<file path="src/rtl/mio_uart_tx_if.sv">
// mio_uart_tx_if: core data-bus view of the UART transmitter register window.
// The core drives address, store data and write enable; the UART returns sel and read data.
interface mio_uart_tx_if;
    logic        MemRW;
    logic [31:0] Addr_out;
    logic [31:0] Data_out;
    logic        sel;
    logic [31:0] rdata;

    modport master (output MemRW, Addr_out, Data_out, input  sel, rdata);
    modport slave  (input  MemRW, Addr_out, Data_out, output sel, rdata);
endinterface

</file>
<file path="src/rtl/mio_uart_tx.sv">
// mio_uart_tx: memory-mapped FIFO-buffered UART transmitter, 8N1 framing.
// Define UART_TX_PARITY_EN to insert an even-parity bit after the data (8E1).
module mio_uart_tx #(
    parameter logic [31:0] BASE_ADDR  = 32'hF000_0000,
    parameter int          FIFO_DEPTH = 8,
    parameter int          DIV_RESET  = 868
) (
    input  logic         clk,
    input  logic         rst,
    mio_uart_tx_if.slave bus,
    output logic         tx,
    output logic         irq_empty
);
    // state    | meaning
    // S_IDLE   | line idle high, waiting for a byte in the FIFO
    // S_START  | start bit (low) for one bit period
    // S_DATA   | data bits, LSB first, bit_idx 0..7
    // S_PARITY | even parity bit (only with UART_TX_PARITY_EN)
    // S_STOP   | stop bit (high); chains straight into S_START if data waits
    typedef enum logic [2:0] {S_IDLE, S_START, S_DATA, S_PARITY, S_STOP} state_t;

    localparam int AW = (FIFO_DEPTH > 1) ? $clog2(FIFO_DEPTH) : 1;
    localparam int LW = AW + 1;
`ifdef UART_TX_PARITY_EN
    localparam logic PAR_EN = 1'b1;
`else
    localparam logic PAR_EN = 1'b0;
`endif

    logic [7:0]    fifo_mem [FIFO_DEPTH];
    logic [AW-1:0] wr_ptr, rd_ptr;
    logic [LW-1:0] level, level_next;
    logic          overflow;
    logic [15:0]   div_reg, period, timer;
    logic [7:0]    shreg;
    logic          parity_bit;
    logic [2:0]    bit_idx;
    state_t        state, state_next;

    logic [1:0] offset;
    logic       wr_stb, push_req, push, pop, full, empty;
    logic       timer_zero, timer_reload, shift_en, tx_next;
    logic       unused_bits;

    assign offset      = bus.Addr_out[3:2];
    assign bus.sel     = (bus.Addr_out[31:4] == BASE_ADDR[31:4]);
    assign wr_stb      = bus.sel & bus.MemRW;
    assign full        = (level == LW'(FIFO_DEPTH));
    assign empty       = (level == '0);
    assign push_req    = wr_stb && (offset == 2'd0);
    // Full is judged before the edge, so a same-edge pop never rescues the byte.
    assign push        = push_req && !full;
    assign level_next  = level + LW'(push) - LW'(pop);
    assign timer_zero  = (timer == '0);
    assign unused_bits = ^{bus.Addr_out[1:0], bus.Data_out[31:16]};

    always_comb begin
        bus.rdata = '0;
        if (bus.sel) begin
            case (offset)
                2'd1:    bus.rdata = {16'h0, 8'(level), 3'b000, PAR_EN, overflow,
                                      state != S_IDLE, empty, full};
                2'd2:    bus.rdata = {16'h0, div_reg};
                default: bus.rdata = '0;
            endcase
        end
    end

    always_ff @(posedge clk) begin
        if (rst) state <= S_IDLE;
        else     state <= state_next;
    end

    always_comb begin
        state_next   = state;
        pop          = 1'b0;
        timer_reload = 1'b0;
        shift_en     = 1'b0;
        tx_next      = tx;
        case (state)
            S_IDLE: begin
                tx_next = 1'b1;
                if (!empty) begin
                    pop        = 1'b1;
                    state_next = S_START;
                    tx_next    = 1'b0;
                end
            end
            S_START: begin
                if (timer_zero) begin
                    timer_reload = 1'b1;
                    state_next   = S_DATA;
                    tx_next      = shreg[0];
                end
            end
            S_DATA: begin
                if (timer_zero) begin
                    timer_reload = 1'b1;
                    if (bit_idx == 3'd7) begin
`ifdef UART_TX_PARITY_EN
                        state_next = S_PARITY;
                        tx_next    = parity_bit;
`else
                        state_next = S_STOP;
                        tx_next    = 1'b1;
`endif
                    end else begin
                        shift_en = 1'b1;
                        tx_next  = shreg[1];
                    end
                end
            end
            S_PARITY: begin
                if (timer_zero) begin
                    timer_reload = 1'b1;
                    state_next   = S_STOP;
                    tx_next      = 1'b1;
                end
            end
            S_STOP: begin
                if (timer_zero) begin
                    if (!empty) begin
                        pop        = 1'b1;
                        state_next = S_START;
                        tx_next    = 1'b0;
                    end else begin
                        state_next = S_IDLE;
                        tx_next    = 1'b1;
                    end
                end
            end
            default: begin
                state_next = S_IDLE;
                tx_next    = 1'b1;
            end
        endcase
    end

    always_ff @(posedge clk) begin
        if (push) fifo_mem[wr_ptr] <= bus.Data_out[7:0];
    end

    always_ff @(posedge clk) begin
        if (rst) begin
            wr_ptr     <= '0;
            rd_ptr     <= '0;
            level      <= '0;
            overflow   <= 1'b0;
            div_reg    <= 16'(DIV_RESET);
            period     <= 16'(DIV_RESET);
            timer      <= '0;
            shreg      <= '0;
            parity_bit <= 1'b0;
            bit_idx    <= '0;
            tx         <= 1'b1;
            irq_empty  <= 1'b1;
        end else begin
            if (push) wr_ptr <= wr_ptr + 1'b1;
            if (pop)  rd_ptr <= rd_ptr + 1'b1;
            level <= level_next;

            if (push_req && full)                overflow <= 1'b1;
            else if (wr_stb && offset == 2'd1)   overflow <= 1'b0;

            if (wr_stb && offset == 2'd2)
                div_reg <= (bus.Data_out[15:0] == 16'h0) ? 16'd1 : bus.Data_out[15:0];

            // The bit period is frozen per frame so DIV writes only affect later frames.
            if (pop) begin
                shreg      <= fifo_mem[rd_ptr];
                parity_bit <= ^fifo_mem[rd_ptr];
                period     <= div_reg;
                timer      <= div_reg - 16'd1;
                bit_idx    <= '0;
            end else if (timer_reload) begin
                timer <= period - 16'd1;
            end else if (!timer_zero) begin
                timer <= timer - 16'd1;
            end

            if (shift_en) begin
                shreg   <= shreg >> 1;
                bit_idx <= bit_idx + 3'd1;
            end

            tx        <= tx_next;
            irq_empty <= (state_next == S_IDLE) && (level_next == '0);
        end
    end
endmodule

</file>
<file path="src/flat_wrapper.sv">
// flat-port wrapper written by rule: the top's interface ports become plain ports
module mio_uart_tx_flat 
#(
    parameter logic [31:0] BASE_ADDR  = 32'hF000_0000,
    parameter int          FIFO_DEPTH = 8,
    parameter int          DIV_RESET  = 868
)
  (clk, rst, tx, irq_empty, bus_MemRW, bus_Addr_out, bus_Data_out, bus_sel, bus_rdata);
  mio_uart_tx_if bus_i ();
  input  logic clk;
  input  logic rst;
  output logic tx;
  output logic irq_empty;
  input wire logic [$bits(bus_i.MemRW)-1:0] bus_MemRW;
  input wire logic [$bits(bus_i.Addr_out)-1:0] bus_Addr_out;
  input wire logic [$bits(bus_i.Data_out)-1:0] bus_Data_out;
  output wire logic [$bits(bus_i.sel)-1:0] bus_sel;
  output wire logic [$bits(bus_i.rdata)-1:0] bus_rdata;
  assign bus_i.MemRW = bus_MemRW;
  assign bus_i.Addr_out = bus_Addr_out;
  assign bus_i.Data_out = bus_Data_out;
  assign bus_sel = bus_i.sel;
  assign bus_rdata = bus_i.rdata;
  mio_uart_tx #(.BASE_ADDR(BASE_ADDR), .FIFO_DEPTH(FIFO_DEPTH), .DIV_RESET(DIV_RESET)) u_core (.clk(clk), .rst(rst), .bus(bus_i), .tx(tx), .irq_empty(irq_empty));
endmodule
</file>
<file path="config.mk">
export PLATFORM = ihp-sg13g2
export DESIGN_NAME = mio_uart_tx_flat
export DESIGN_NICKNAME = d
export VERILOG_FILES = /design/src/rtl/mio_uart_tx_if.sv /design/src/rtl/mio_uart_tx.sv /design/src/flat_wrapper.sv
export SDC_FILE = /design/constraint.sdc
export NUM_CORES = 1
export LEC_CHECK = 0
export ABC_AREA = 1
export BUFFER_PORTS_ARGS = -buffer_cell sg13g2_buf_2
export CAP_MARGIN = 10
export CORE_UTILIZATION = 45
export DETAILED_ROUTE_END_ITERATION = 16
export PLACE_DENSITY = 0.66
export SETUP_SLACK_MARGIN = 0.05
export SKIP_LAST_GASP = 1
export SLEW_MARGIN = 20
export SYNTH_ARGS = -nofsm -noshare
export SYNTH_HDL_FRONTEND = slang
export SYNTH_SLANG_ARGS = --single-unit
</file>
<file path="constraint.sdc">
create_clock -name clk -period 2.3 [get_ports clk]
set_clock_uncertainty 0.15 [all_clocks]
set_input_delay 0 -clock clk [delete_from_list [all_inputs] [get_ports clk]]
set_output_delay 0 -clock clk [all_outputs]
set_load 0.005 [all_outputs]
</file>
==> results of run 1 <==
[path summary, 6_finish.rpt]
kind,to,startpoint,depth (start not counted),slack (ns)
setup / recovery,u_core.timer[14]$_SDFFE_PP0P_,u_core.timer[15]$_SDFFE_PP0P_,18,0.11
hold / removal,u_core.wr_ptr[0]$_SDFFE_PP0P_,bus_Addr_out[21],10,0.08
setup reg to reg,u_core.timer[14]$_SDFFE_PP0P_,u_core.timer[15]$_SDFFE_PP0P_,18,0.11
hold reg to reg,u_core.fifo_mem[0][0]$_DFFE_PP_,u_core.fifo_mem[0][0]$_DFFE_PP_,2,0.13
[placed cells by master, fill, tap and decap left out, types with 9 or more instances in the layout]
cell / instances
nand3_1: 29
a21oi_1: 99
buf_16: 16
nand2_1: 112
inv_1: 105
nor2_2: 12
o21ai_1: 106
dfrbpq_1: 134
nand2_2: 11
nor3_1: 24
dlygate4sd3_1: 42
nor2_1: 86
nand2b_1: 40
tiehi: 142
a21o_1: 13
buf_8: 34
buf_1: 83
nand4_1: 9
buf_2: 72
tielo: 16
[layer usage]
metal	vias to the layer above	part of all wire, %
Metal1	3581	-
Metal2	3066	50
Metal3	108	48
Metal4	0	2.0
Metal5	-	0
[cell families (layout without fill, tap and decap cells)]
logic type	after synthesis	in the layout	synth area share, %
AND/OR/NAND/NOR	346	346	21.80
buffers and inverters	153	353	7.254
AO/OA/AOI/OAI	237	237	17.18
XOR/XNOR	7	7	0.7723
other	2	158	0.1103
flip-flops	142	142	52.88
[critical path, stage by stage, from the launching register on]
cell	delay (ns)
dfrbpq_2	0.19
nor2_1	0.06
nand2_1	0.07
nor2_2	0.11
nand2_2	0.08
nand2_2	0.04
nand2_2	0.12
nand2_2	0.06
nand2_2	0.07
nor2_2	0.09
nand4_1	0.18
nor3_2	0.15
nand3_1	0.14
nor2_2	0.09
nand3_1	0.16
nor3_2	0.15
inv_1	0.06
nand2b_1	0.05
a21oi_1	0.05
[power breakdown]
group          internal [mW]  total [mW]  switching [mW]
registers               3.69        3.78          0.0913
logic                  0.684        1.85            1.16
clock network           2.08        2.99           0.909
[final cells by class]
class / count / area [sq um]
Inverter: 92 / 506.2
Clock buffer: 49 / 1504
Tie cell: 158 / 1147
Fill cell: 1525 / 10890
Timing Repair Buffer: 198 / 1965
Sequential cell: 142 / 6971
Clock inverter: 14 / 76.20
Multi-Input combinational cell: 590 / 5282
[repair_timing]
item	CTS	global route
hold buffers	42	0
setup endpoints to repair	0	6
hold endpoints to repair	119	0
setup buffers	0	13
gates resized for setup	0	26
==> qor.txt, run 1 <==
1st-iter DRT viols: 377
RSZ-0062 raised after global routing: yes
Post-synth top cells: dfrbpq_1 (142), nand2_1 (118), o21ai_1 (106), a21oi_1 (101)
Arr. time, crit path: 2.28 ns
Syn avg cell area: 14.83 sq um
Clock Sinks: 142
Worst skew pair latency: 0.37 ns
Count leader, synth: dfrbpq_1
Clock buffer depth: 3
Max_slew headroom: 82.08%
CTS tree: built
Tightest Pin Transition: 0.4493 ns
Post-synthesis sequential area ratio: 52.88%
Setup-failing EPs final: 0
Die W: 206.0 um
Routed Wire Length: 27,600 um
DR DRC count: 0
# Taps: 0
Hold slack final: 0.07863 ns
Metal4 Usage GRT: 0.06295%
Total GRT Usage: 8.952%
Fin nets: 1,298
Synth warn: 1
Metal2 WL: 13,920 um
Ratio of final minimum period to clock period: 95.05%
Pre-CTS WS: 0.06984 ns
Vias per cell: 5.434
# diodes: 0
Initial antenna violation count: 0
Pre-Repair DR Iteration Count: 5
Antenna-violating nets left: 0
First-pass GRT wire length: 43,880 um
Total power draw: 8.616 mW
Yosys reg bits: 142
Via count: 6,755
Critical path peak fanout: 6
Synth Flop Type: dfrbpq_1
Synthesized cell area: 0.01316 sq mm
Hold WC Path Type: in -> reg
Final Non-Filler Cells: 1,243
Crit. End Element: flop
Netlist cell types: 32
Setup CP Type: reg -> reg
Per-cell routed wire length: 22.20 um
Final core occ: 61.57%
Post-DP HPWL: 20,020 um
Num CTS Buffers: 49
Area Growth Syn to Fin: 32.64%
Post-synthesis instance total: 887
Metal4 wire len: 564 um
Post-synth top area cell: dfrbpq_1
Top area cells in the synthesized netlist: dfrbpq_1 (53%), o21ai_1 (7.3%), a21oi_1 (7.0%)
Status: finished, violations left
Top Ports: 102
Vias in the first global route: 6,873
Max-fanout violation count: 1
Htree depth: 5
Tmin final: 2.186 ns
Root Buffer: buf_8
Slew Limit Fails: 0
Startpoint Class: flop
Fraction of layout cells with a size suffix above 1: 12.95%
Required time of the worst setup path: 2.40 ns
Grt total ovfl: 0
Share of the synthesized area in the top cell type: 52.88%
Fmax: 0.4574 GHz
Fin Setup TNS: 0 ns
Initial core utilization: 46.42%
Pin count of the biggest net entering global routing: 17
DIE HEIGHT: 206.0 um
CORE AREA: 0.02834 sq mm
Largest register FFs: 64
Worst Slack Setup Final: 0.1138 ns
Grt Metal3 use: 15.05%
Worst vdd ir: 11.88 mV
Routed wl Metal3: 13,120 um
Clk pin slew, worst setup/hold paths: 0.03 ns
Pwr per Cell Area: 493.7 mW/mm^2
Port Buffer Count: 67
Reg with most FFs: u_core.fifo_mem
Max-Cap Viols: 0
Final Hold Viols: 0
Placement Cell Area: 0.01500 sq mm
Placer Congestion: 0.6134
Leak: 778.6 nW
Placed insts: 1,125
Final instance area: 0.01745 sq mm
GRT Max-Usage Layer: Metal2
Rows: 44
Metal2 Use GR: 21.30%
Die footprint: 0.04243 sq mm
Failing checks: fanout limit
Power figures use the tool's default switching activity.
==> run 2, diff against run 1 <==
Settings changed: CELL_PAD_IN_SITES_DETAIL_PLACEMENT from default to 0, CELL_PAD_IN_SITES_GLOBAL_PLACEMENT from default to 1, PLACE_DENSITY 0.66 to default, PLACE_DENSITY_LB_ADDON from default to 0.1.
==> qor.txt, run 2 (same netlist as run 1, synthesis figures left out) <==
Sequential Power Share: 44.1%
Worst hold stages: 8
Vias per cell: 5.289
Via count: 6,542
Final Non-Filler Cells: 1,237
Switch Pwr: 2.132 mW
R2r setup slk: 0.05 ns
Clk pin slew, worst setup/hold paths: 0.02 ns
Buf+Inv Stages, Crit Path: 3
Total GRT Usage: 8.703%
RSZ-0062 raised after global routing: yes
Setup CP Type: reg -> reg
Fmax: 0.4449 GHz
Pin count of the biggest net entering global routing: 17
Tightest Pin Transition: 0.3617 ns
Clock network fraction of total power: 34.7%
DIE HEIGHT: 206.0 um
Hold WC Path Type: in -> reg
Arr. time, crit path: 2.34 ns
Final Hold Viols: 1
Reg with most FFs: u_core.fifo_mem
1st-iter DRT viols: 367
Placed insts: 1,133
Delay-heaviest family, CP: simple AND/OR/NAND/NOR gates
Root Buffer: buf_8
Sw Share: 24.83%
# Taps: 0
Initial antenna violation count: 0
Worst vdd ir: 9.907 mV
Htree depth: 5
Grt total ovfl: 0
Routed Wire Length: 27,390 um
Port Buffer Count: 67
DR DRC count: 0
Max_slew headroom: 85.57%
Reg2reg path depth: 20
Placer Congestion: 0.6182
Worst skew pair latency: 0.37 ns
Die W: 206.0 um
Clock Sinks: 142
Pwr per Cell Area: 495.6 mW/mm^2
Crit path cell chain: nor2_2 -> nand2_2 -> nor2_2 -> nand2_2 -> nand2_2 -> nand2_2 -> buf_1 -> nand2_2 -> nand2_2 -> nor2_2 -> nand4_1 -> buf_2 -> nor3_2 -> nand3_1 -> nor2_2 -> nand3_1 -> nor3_2 -> inv_2 -> nand2b_1 -> a21oi_2
Num CTS Buffers: 49
Largest register FFs: 64
# diodes: 0
Pre-CTS WS: 0.09705 ns
Metal4 wire len: 368 um
Reg-to-reg startpoint: u_core.timer[14]$_SDFFE_PP0P_
Commonest non-fill, non-tap cell in the layout: tiehi
Per-cell routed wire length: 22.14 um
Fin nets: 1,292
Startpoint Class: flop
Failing checks: hold timing, fanout limit
P_int: 6.451 mW
Metal2 WL: 13,500 um
Worst Hold End: u_core.fifo_mem[4][7]$_DFFE_PP_
Max-Cap Viols: 0
Initial core utilization: 46.42%
Clock buffer depth: 3
Crit-path most repeated cell: nand2_2
Vias in the first global route: 6,691
CTS tree: built
Leak: 776.3 nW
Setup-failing EPs final: 0
Crit. End Element: flop
Placement Cell Area: 0.01508 sq mm
Total power draw: 8.583 mW
CP max-delay cell: dfrbpq_1
Required time of the worst setup path: 2.39 ns
Crit Reg-Reg Endpoint: u_core.timer[14]$_SDFFE_PP0P_
Routed wl Metal3: 13,500 um
Rows: 44
Tmin final: 2.248 ns
Status: finished, violations left
Slew Limit Fails: 0
Highest-count cells in the layout ignoring fill and taps: tiehi (142), dfrbpq_1 (138), nand2_1 (114)
Antenna-violating nets left: 0
Ratio of final minimum period to clock period: 97.72%
Area Growth Syn to Fin: 31.65%
Worst Slack Setup Final: 0.05244 ns
Die footprint: 0.04243 sq mm
Critical path peak fanout: 6
Fraction of layout cells with a size suffix above 1: 12.93%
Hold slack final: -0.001995 ns
HP Start: bus_Addr_out[21]
Max-fanout violation count: 1
Comb power frac: 21.2%
Pre-Repair DR Iteration Count: 5
First-pass GRT wire length: 42,310 um
Post-DP HPWL: 20,690 um
Final instance area: 0.01732 sq mm
Crit-path max cell delay: 0.18 ns
Top Ports: 102
CORE AREA: 0.02834 sq mm
run 2: changes by cell type in the layout (fill, tap and decap cells not counted), sizes merged:
cell | before | now
dlygate4sd3 | 42 | 30
buf | 205 | 211
run 2: per-stage QoR:
stage / hold slack [ns] / setup TNS (ns) / util (%)
6_report: -0.001995 / 0 / 61.11
4_1_cts: 0.004483 / 0 / 60.51
5_1_grt: 0.01846 / -0.3611 / 61.11
2_1_floorplan: -0.05054 / 0 / -
3_5_place_dp: 0.01890 / 0 / 53.21
3_3_place_gp: 0.01614 / 0 / 53.21
run 2: how the worst max path moves through the flow:
stage	startpoint	end	slack [ns]	cells past startpoint
after global placement	u_core.timer[11]$_SDFFE_PP0P_	u_core.timer[12]$_SDFFE_PP0P_	0.11	16
after global routing	u_core.timer[14]$_SDFFE_PP0P_	u_core.timer[14]$_SDFFE_PP0P_	-0.11	20
final	u_core.timer[14]$_SDFFE_PP0P_	u_core.timer[14]$_SDFFE_PP0P_	0.05	20
after CTS	u_core.timer[11]$_SDFFE_PP0P_	u_core.timer[14]$_SDFFE_PP0P_	0.07	18
after floorplan	u_core.timer[7]$_SDFFE_PP0P_	u_core.timer[14]$_SDFFE_PP0P_	0.22	19
after detailed placement	u_core.timer[11]$_SDFFE_PP0P_	u_core.timer[14]$_SDFFE_PP0P_	0.1	17
run 2: what timing repair did:
| item | 4_1_cts | 5_1_grt |
|---|---|---|
| setup buffers | 0 | 11 |
| endpoints found under the hold margin | 104 | 0 |
| endpoints found under the setup margin | 0 | 5 |
| gates resized for setup | 0 | 23 |
| hold buffers | 30 | 0 |
run 2: power by group through the flow:
stage	clock network, mW	registers [mW]	logic (mW)
after floorplan	0	3.77	1.19
after detailed placement	0	3.81	1.67
after CTS	3.01	3.78	1.71
final	2.98	3.79	1.82
after global placement	0	3.80	1.66
after global routing	3.13	3.80	2.05
run 2: final cells by class:
| class | instances | area (sq um) |
|---|---|---|
| tie | 158 | 1147 |
| fill | 1560 | 11020 |
| multi-input combinational | 590 | 5293 |
| clock inverter | 14 | 76.20 |
| inverter | 92 | 504.4 |
| timing repair buffer | 192 | 1833 |
| clock buffer | 49 | 1504 |
| sequential | 142 | 6964 |
run 2: metal layers:
layer / GRT usage (%) / vias to the layer above / share of wire, %
Metal5: 0 / - / 0.066
Metal4: 0 / 6 / 1.3
Metal3: 15.50 / 80 / 49
Metal1: - / 3566 / -
Metal2: 19.65 / 2890 / 49
run 2: worst register-to-register path: stages (launching register included):
cell      delay, ns
dfrbpq_1       0.18
nor2_2         0.07
nand2_2        0.07
nor2_2         0.11
nand2_2        0.07
nand2_2        0.04
nand2_2        0.12
buf_1          0.11
nand2_2        0.04
nand2_2        0.05
nor2_2         0.09
nand4_1        0.12
buf_2          0.12
nor3_2         0.14
nand3_1        0.14
nor2_2         0.09
nand3_1        0.11
nor3_2         0.14
inv_2          0.06
nand2b_1       0.05
a21oi_2        0.05
==> run 3, diff against run 2 <==
--- a/config.mk
+++ b/config.mk
@@ -7,3 +7,2 @@
 export LEC_CHECK = 0
-export ABC_AREA = 1
 export BUFFER_PORTS_ARGS = -buffer_cell sg13g2_buf_2
==> constraint.sdc (replaced) <==
create_clock -name clk -period 2.3 [get_ports clk]
set_clock_uncertainty 0.15 [all_clocks]
set_input_delay 0.23 -clock clk [delete_from_list [all_inputs] [get_ports clk]]
set_output_delay 0.23 -clock clk [all_outputs]
set_load 0.005 [all_outputs]
==> qor.txt, run 3 <==
Status: finished, violations left
Failing checks: fanout limit
Crit. End Element: flop
Synth warn: 1
Fin nets: 1,087
# Taps: 0
Setup-failing EPs final: 0
Hold slack final: 0.02993 ns
Post-synth top area cell: dfrbpq_1
Slew Limit Fails: 0
P_int: 6.572 mW
Num CTS Buffers: 49
Sw Share: 22.98%
Fraction of layout cells with a size suffix above 1: 13.08%
Max-fanout violation count: 1
Placer Congestion: 0.5575
Root Buffer: buf_8
Comb power frac: 21.7%
Leak: 859.8 nW
First-pass GRT wire length: 41,620 um
Clock Sinks: 142
Worst skew pair latency: 0.37 ns
Die W: 207.1 um
CTS tree: built
RSZ-0062 raised after global routing: no
Vias in the first global route: 6,112
Required time of the worst setup path: 2.39 ns
DR DRC count: 0
Grt total ovfl: 0
Syn avg cell area: 18.13 sq um
Final core occ: 58.04%
Reg with most FFs: u_core.fifo_mem
Metal4 wire len: 705 um
Final Hold Viols: 0
Pin count of the biggest net entering global routing: 17
Fmax: 0.4609 GHz
Startpoint Class: flop
Count leader, synth: dfrbpq_1
Share of the synthesized area in the top cell type: 52.21%
Per-cell routed wire length: 26.09 um
# diodes: 0
Arr. time, crit path: 2.26 ns
Worst vdd ir: 8.395 mV
Critical path peak fanout: 6
Antenna-violating nets left: 0
Post-DP HPWL: 21,060 um
Sequential Power Share: 43.5%
Hold WC Path Type: in -> reg
Initial core utilization: 45.71%
Top area cells in the synthesized netlist: dfrbpq_1 (52%), mux2_1 (11%), nand2_1 (5.7%)
Netlist cell types: 35
Pre-Repair DR Iteration Count: 4
Tightest Pin Transition: 0.3820 ns
Top Ports: 102
Clock network fraction of total power: 34.9%
Die footprint: 0.04288 sq mm
Vias per cell: 5.574
Switch Pwr: 1.961 mW
Rows: 45
Initial antenna violation count: 0
Highest-count cells in the layout ignoring fill and taps: dfrbpq_1 (142), tiehi (142), nand2_1 (104)
Max-Cap Viols: 0
Htree depth: 5
DIE HEIGHT: 207.1 um
Yosys reg bits: 142
Total GRT Usage: 8.563%
Pwr per Cell Area: 504.5 mW/mm^2
Port Buffer Count: 67
Metal2 WL: 14,920 um
Synth Flop Type: dfrbpq_1
Via count: 5,752
Setup CP Type: reg -> reg
Area Growth Syn to Fin: 26.96%
Max_slew headroom: 84.76%
Ratio of final minimum period to clock period: 94.33%
CORE AREA: 0.02915 sq mm
Routed wl Metal3: 11,290 um
Routed Wire Length: 26,920 um
Post-synthesis instance total: 735
Tmin final: 2.170 ns
Clk pin slew, worst setup/hold paths: 0.03 ns
Largest register FFs: 64
Post-synthesis sequential area ratio: 52.21%
Clock buffer depth: 3
1st-iter DRT viols: 270
Fin Setup TNS: 0 ns
Synthesized cell area: 0.01332 sq mm
Post-synth top cells: dfrbpq_1 (142), nand2_1 (104), mux2_1 (78), buf_1 (68), a21oi_1 (55)
## run 3: changes by cell type after synthesis, sizes merged, moves of 18 or more
cell	previous run	this run
a21oi	102	55
buf	61	81
inv	92	25
mux2	0	78
nand2	123	105
nand2b	40	1
nor2	98	45
o21ai	106	37
## run 3: routing by layer
layer	GRT usage [%]	vias up	share of wire [%]
Metal5	0	-	0
Metal1	-	3066	-
Metal2	21.96	2601	55
Metal4	0.4152	0	2.6
Metal3	12.86	85	42
## run 3: what timing repair did
action	CTS	global route
pin swaps	1	2
hold buffers	19	0
resized for setup	0	2
hold endpoints to repair	19	0
setup buffers	0	3
endpoints found under the setup margin	3	12
## run 3: per-stage QoR
stage,instance area (sq um),std cells,setup WS (ns),power [mW]
3_3_place_gp,14970,947,0.1047,5.456
3_5_place_dp,14970,947,0.05496,5.489
2_1_floorplan,14460,891,0.4053,5.078
6_report,16920,1032,0.1305,8.534
5_1_grt,16920,1032,0.009604,8.889
4_1_cts,16860,1029,0.05169,8.500
## run 3: path summary, 6_finish.rpt
path / start / to / slack (ns) / cells after the start
worst max-delay path: u_core.timer[7]$_SDFFE_PP0P_ / u_core.timer[13]$_SDFFE_PP0P_ / 0.13 / 11
worst min-delay path: rst / u_core.div_reg[2]$_SDFFE_PP1P_ / 0.03 / 3
worst max register to register: u_core.timer[7]$_SDFFE_PP0P_ / u_core.timer[13]$_SDFFE_PP0P_ / 0.13 / 11
worst min register to register: u_core.shreg[6]$_SDFFE_PP0P_ / u_core.shreg[5]$_SDFFE_PP0P_ / 0.14 / 2
## run 3: power by group through the flow
stage          Clock, mW  Combinational (mW)  Sequential, mW
6_report            2.98                1.85            3.71
5_1_grt             3.14                2.02            3.73
4_1_cts             3.01                1.78            3.71
3_5_place_dp           0                1.75            3.74
3_3_place_gp           0                1.72            3.73
2_1_floorplan          0                1.40            3.67
## run 3: layout make-up
class                   instances  area, sq um
multi-input cells             485         5587
flip-flops and latches        142         6956
clock buffers                  49         1504
inverters                      25        137.9
fillers                      1569        12230
tie cells                     158         1147
clock inverters                14        76.20
repair buffers                159         1510
## run 3: worst max-delay path, cell delays in order (launching register included)
cell and delay, ns:
dfrbpq_1 0.19, nor4_2 0.18, and4_1 0.23, o21ai_1 0.11
buf_8 0.11, buf_1 0.08, mux2_1 0.17, nor4_1 0.33
nand3_1 0.16, buf_1 0.15, or2_1 0.12, a21oi_1 0.06
## run 3: kinds of logic after synthesis
| logic type | count (synthesis) | synth area share [%] |
|---|---|---|
| flip-flops | 142 | 52.21 |
| XOR/XNOR | 16 | 1.743 |
| AO/OA/AOI/OAI | 105 | 7.391 |
| other | 2 | 0.1089 |
| multiplexers | 94 | 15.20 |
| buffers and inverters | 106 | 5.923 |
| AND/OR/NAND/NOR | 270 | 17.43 |
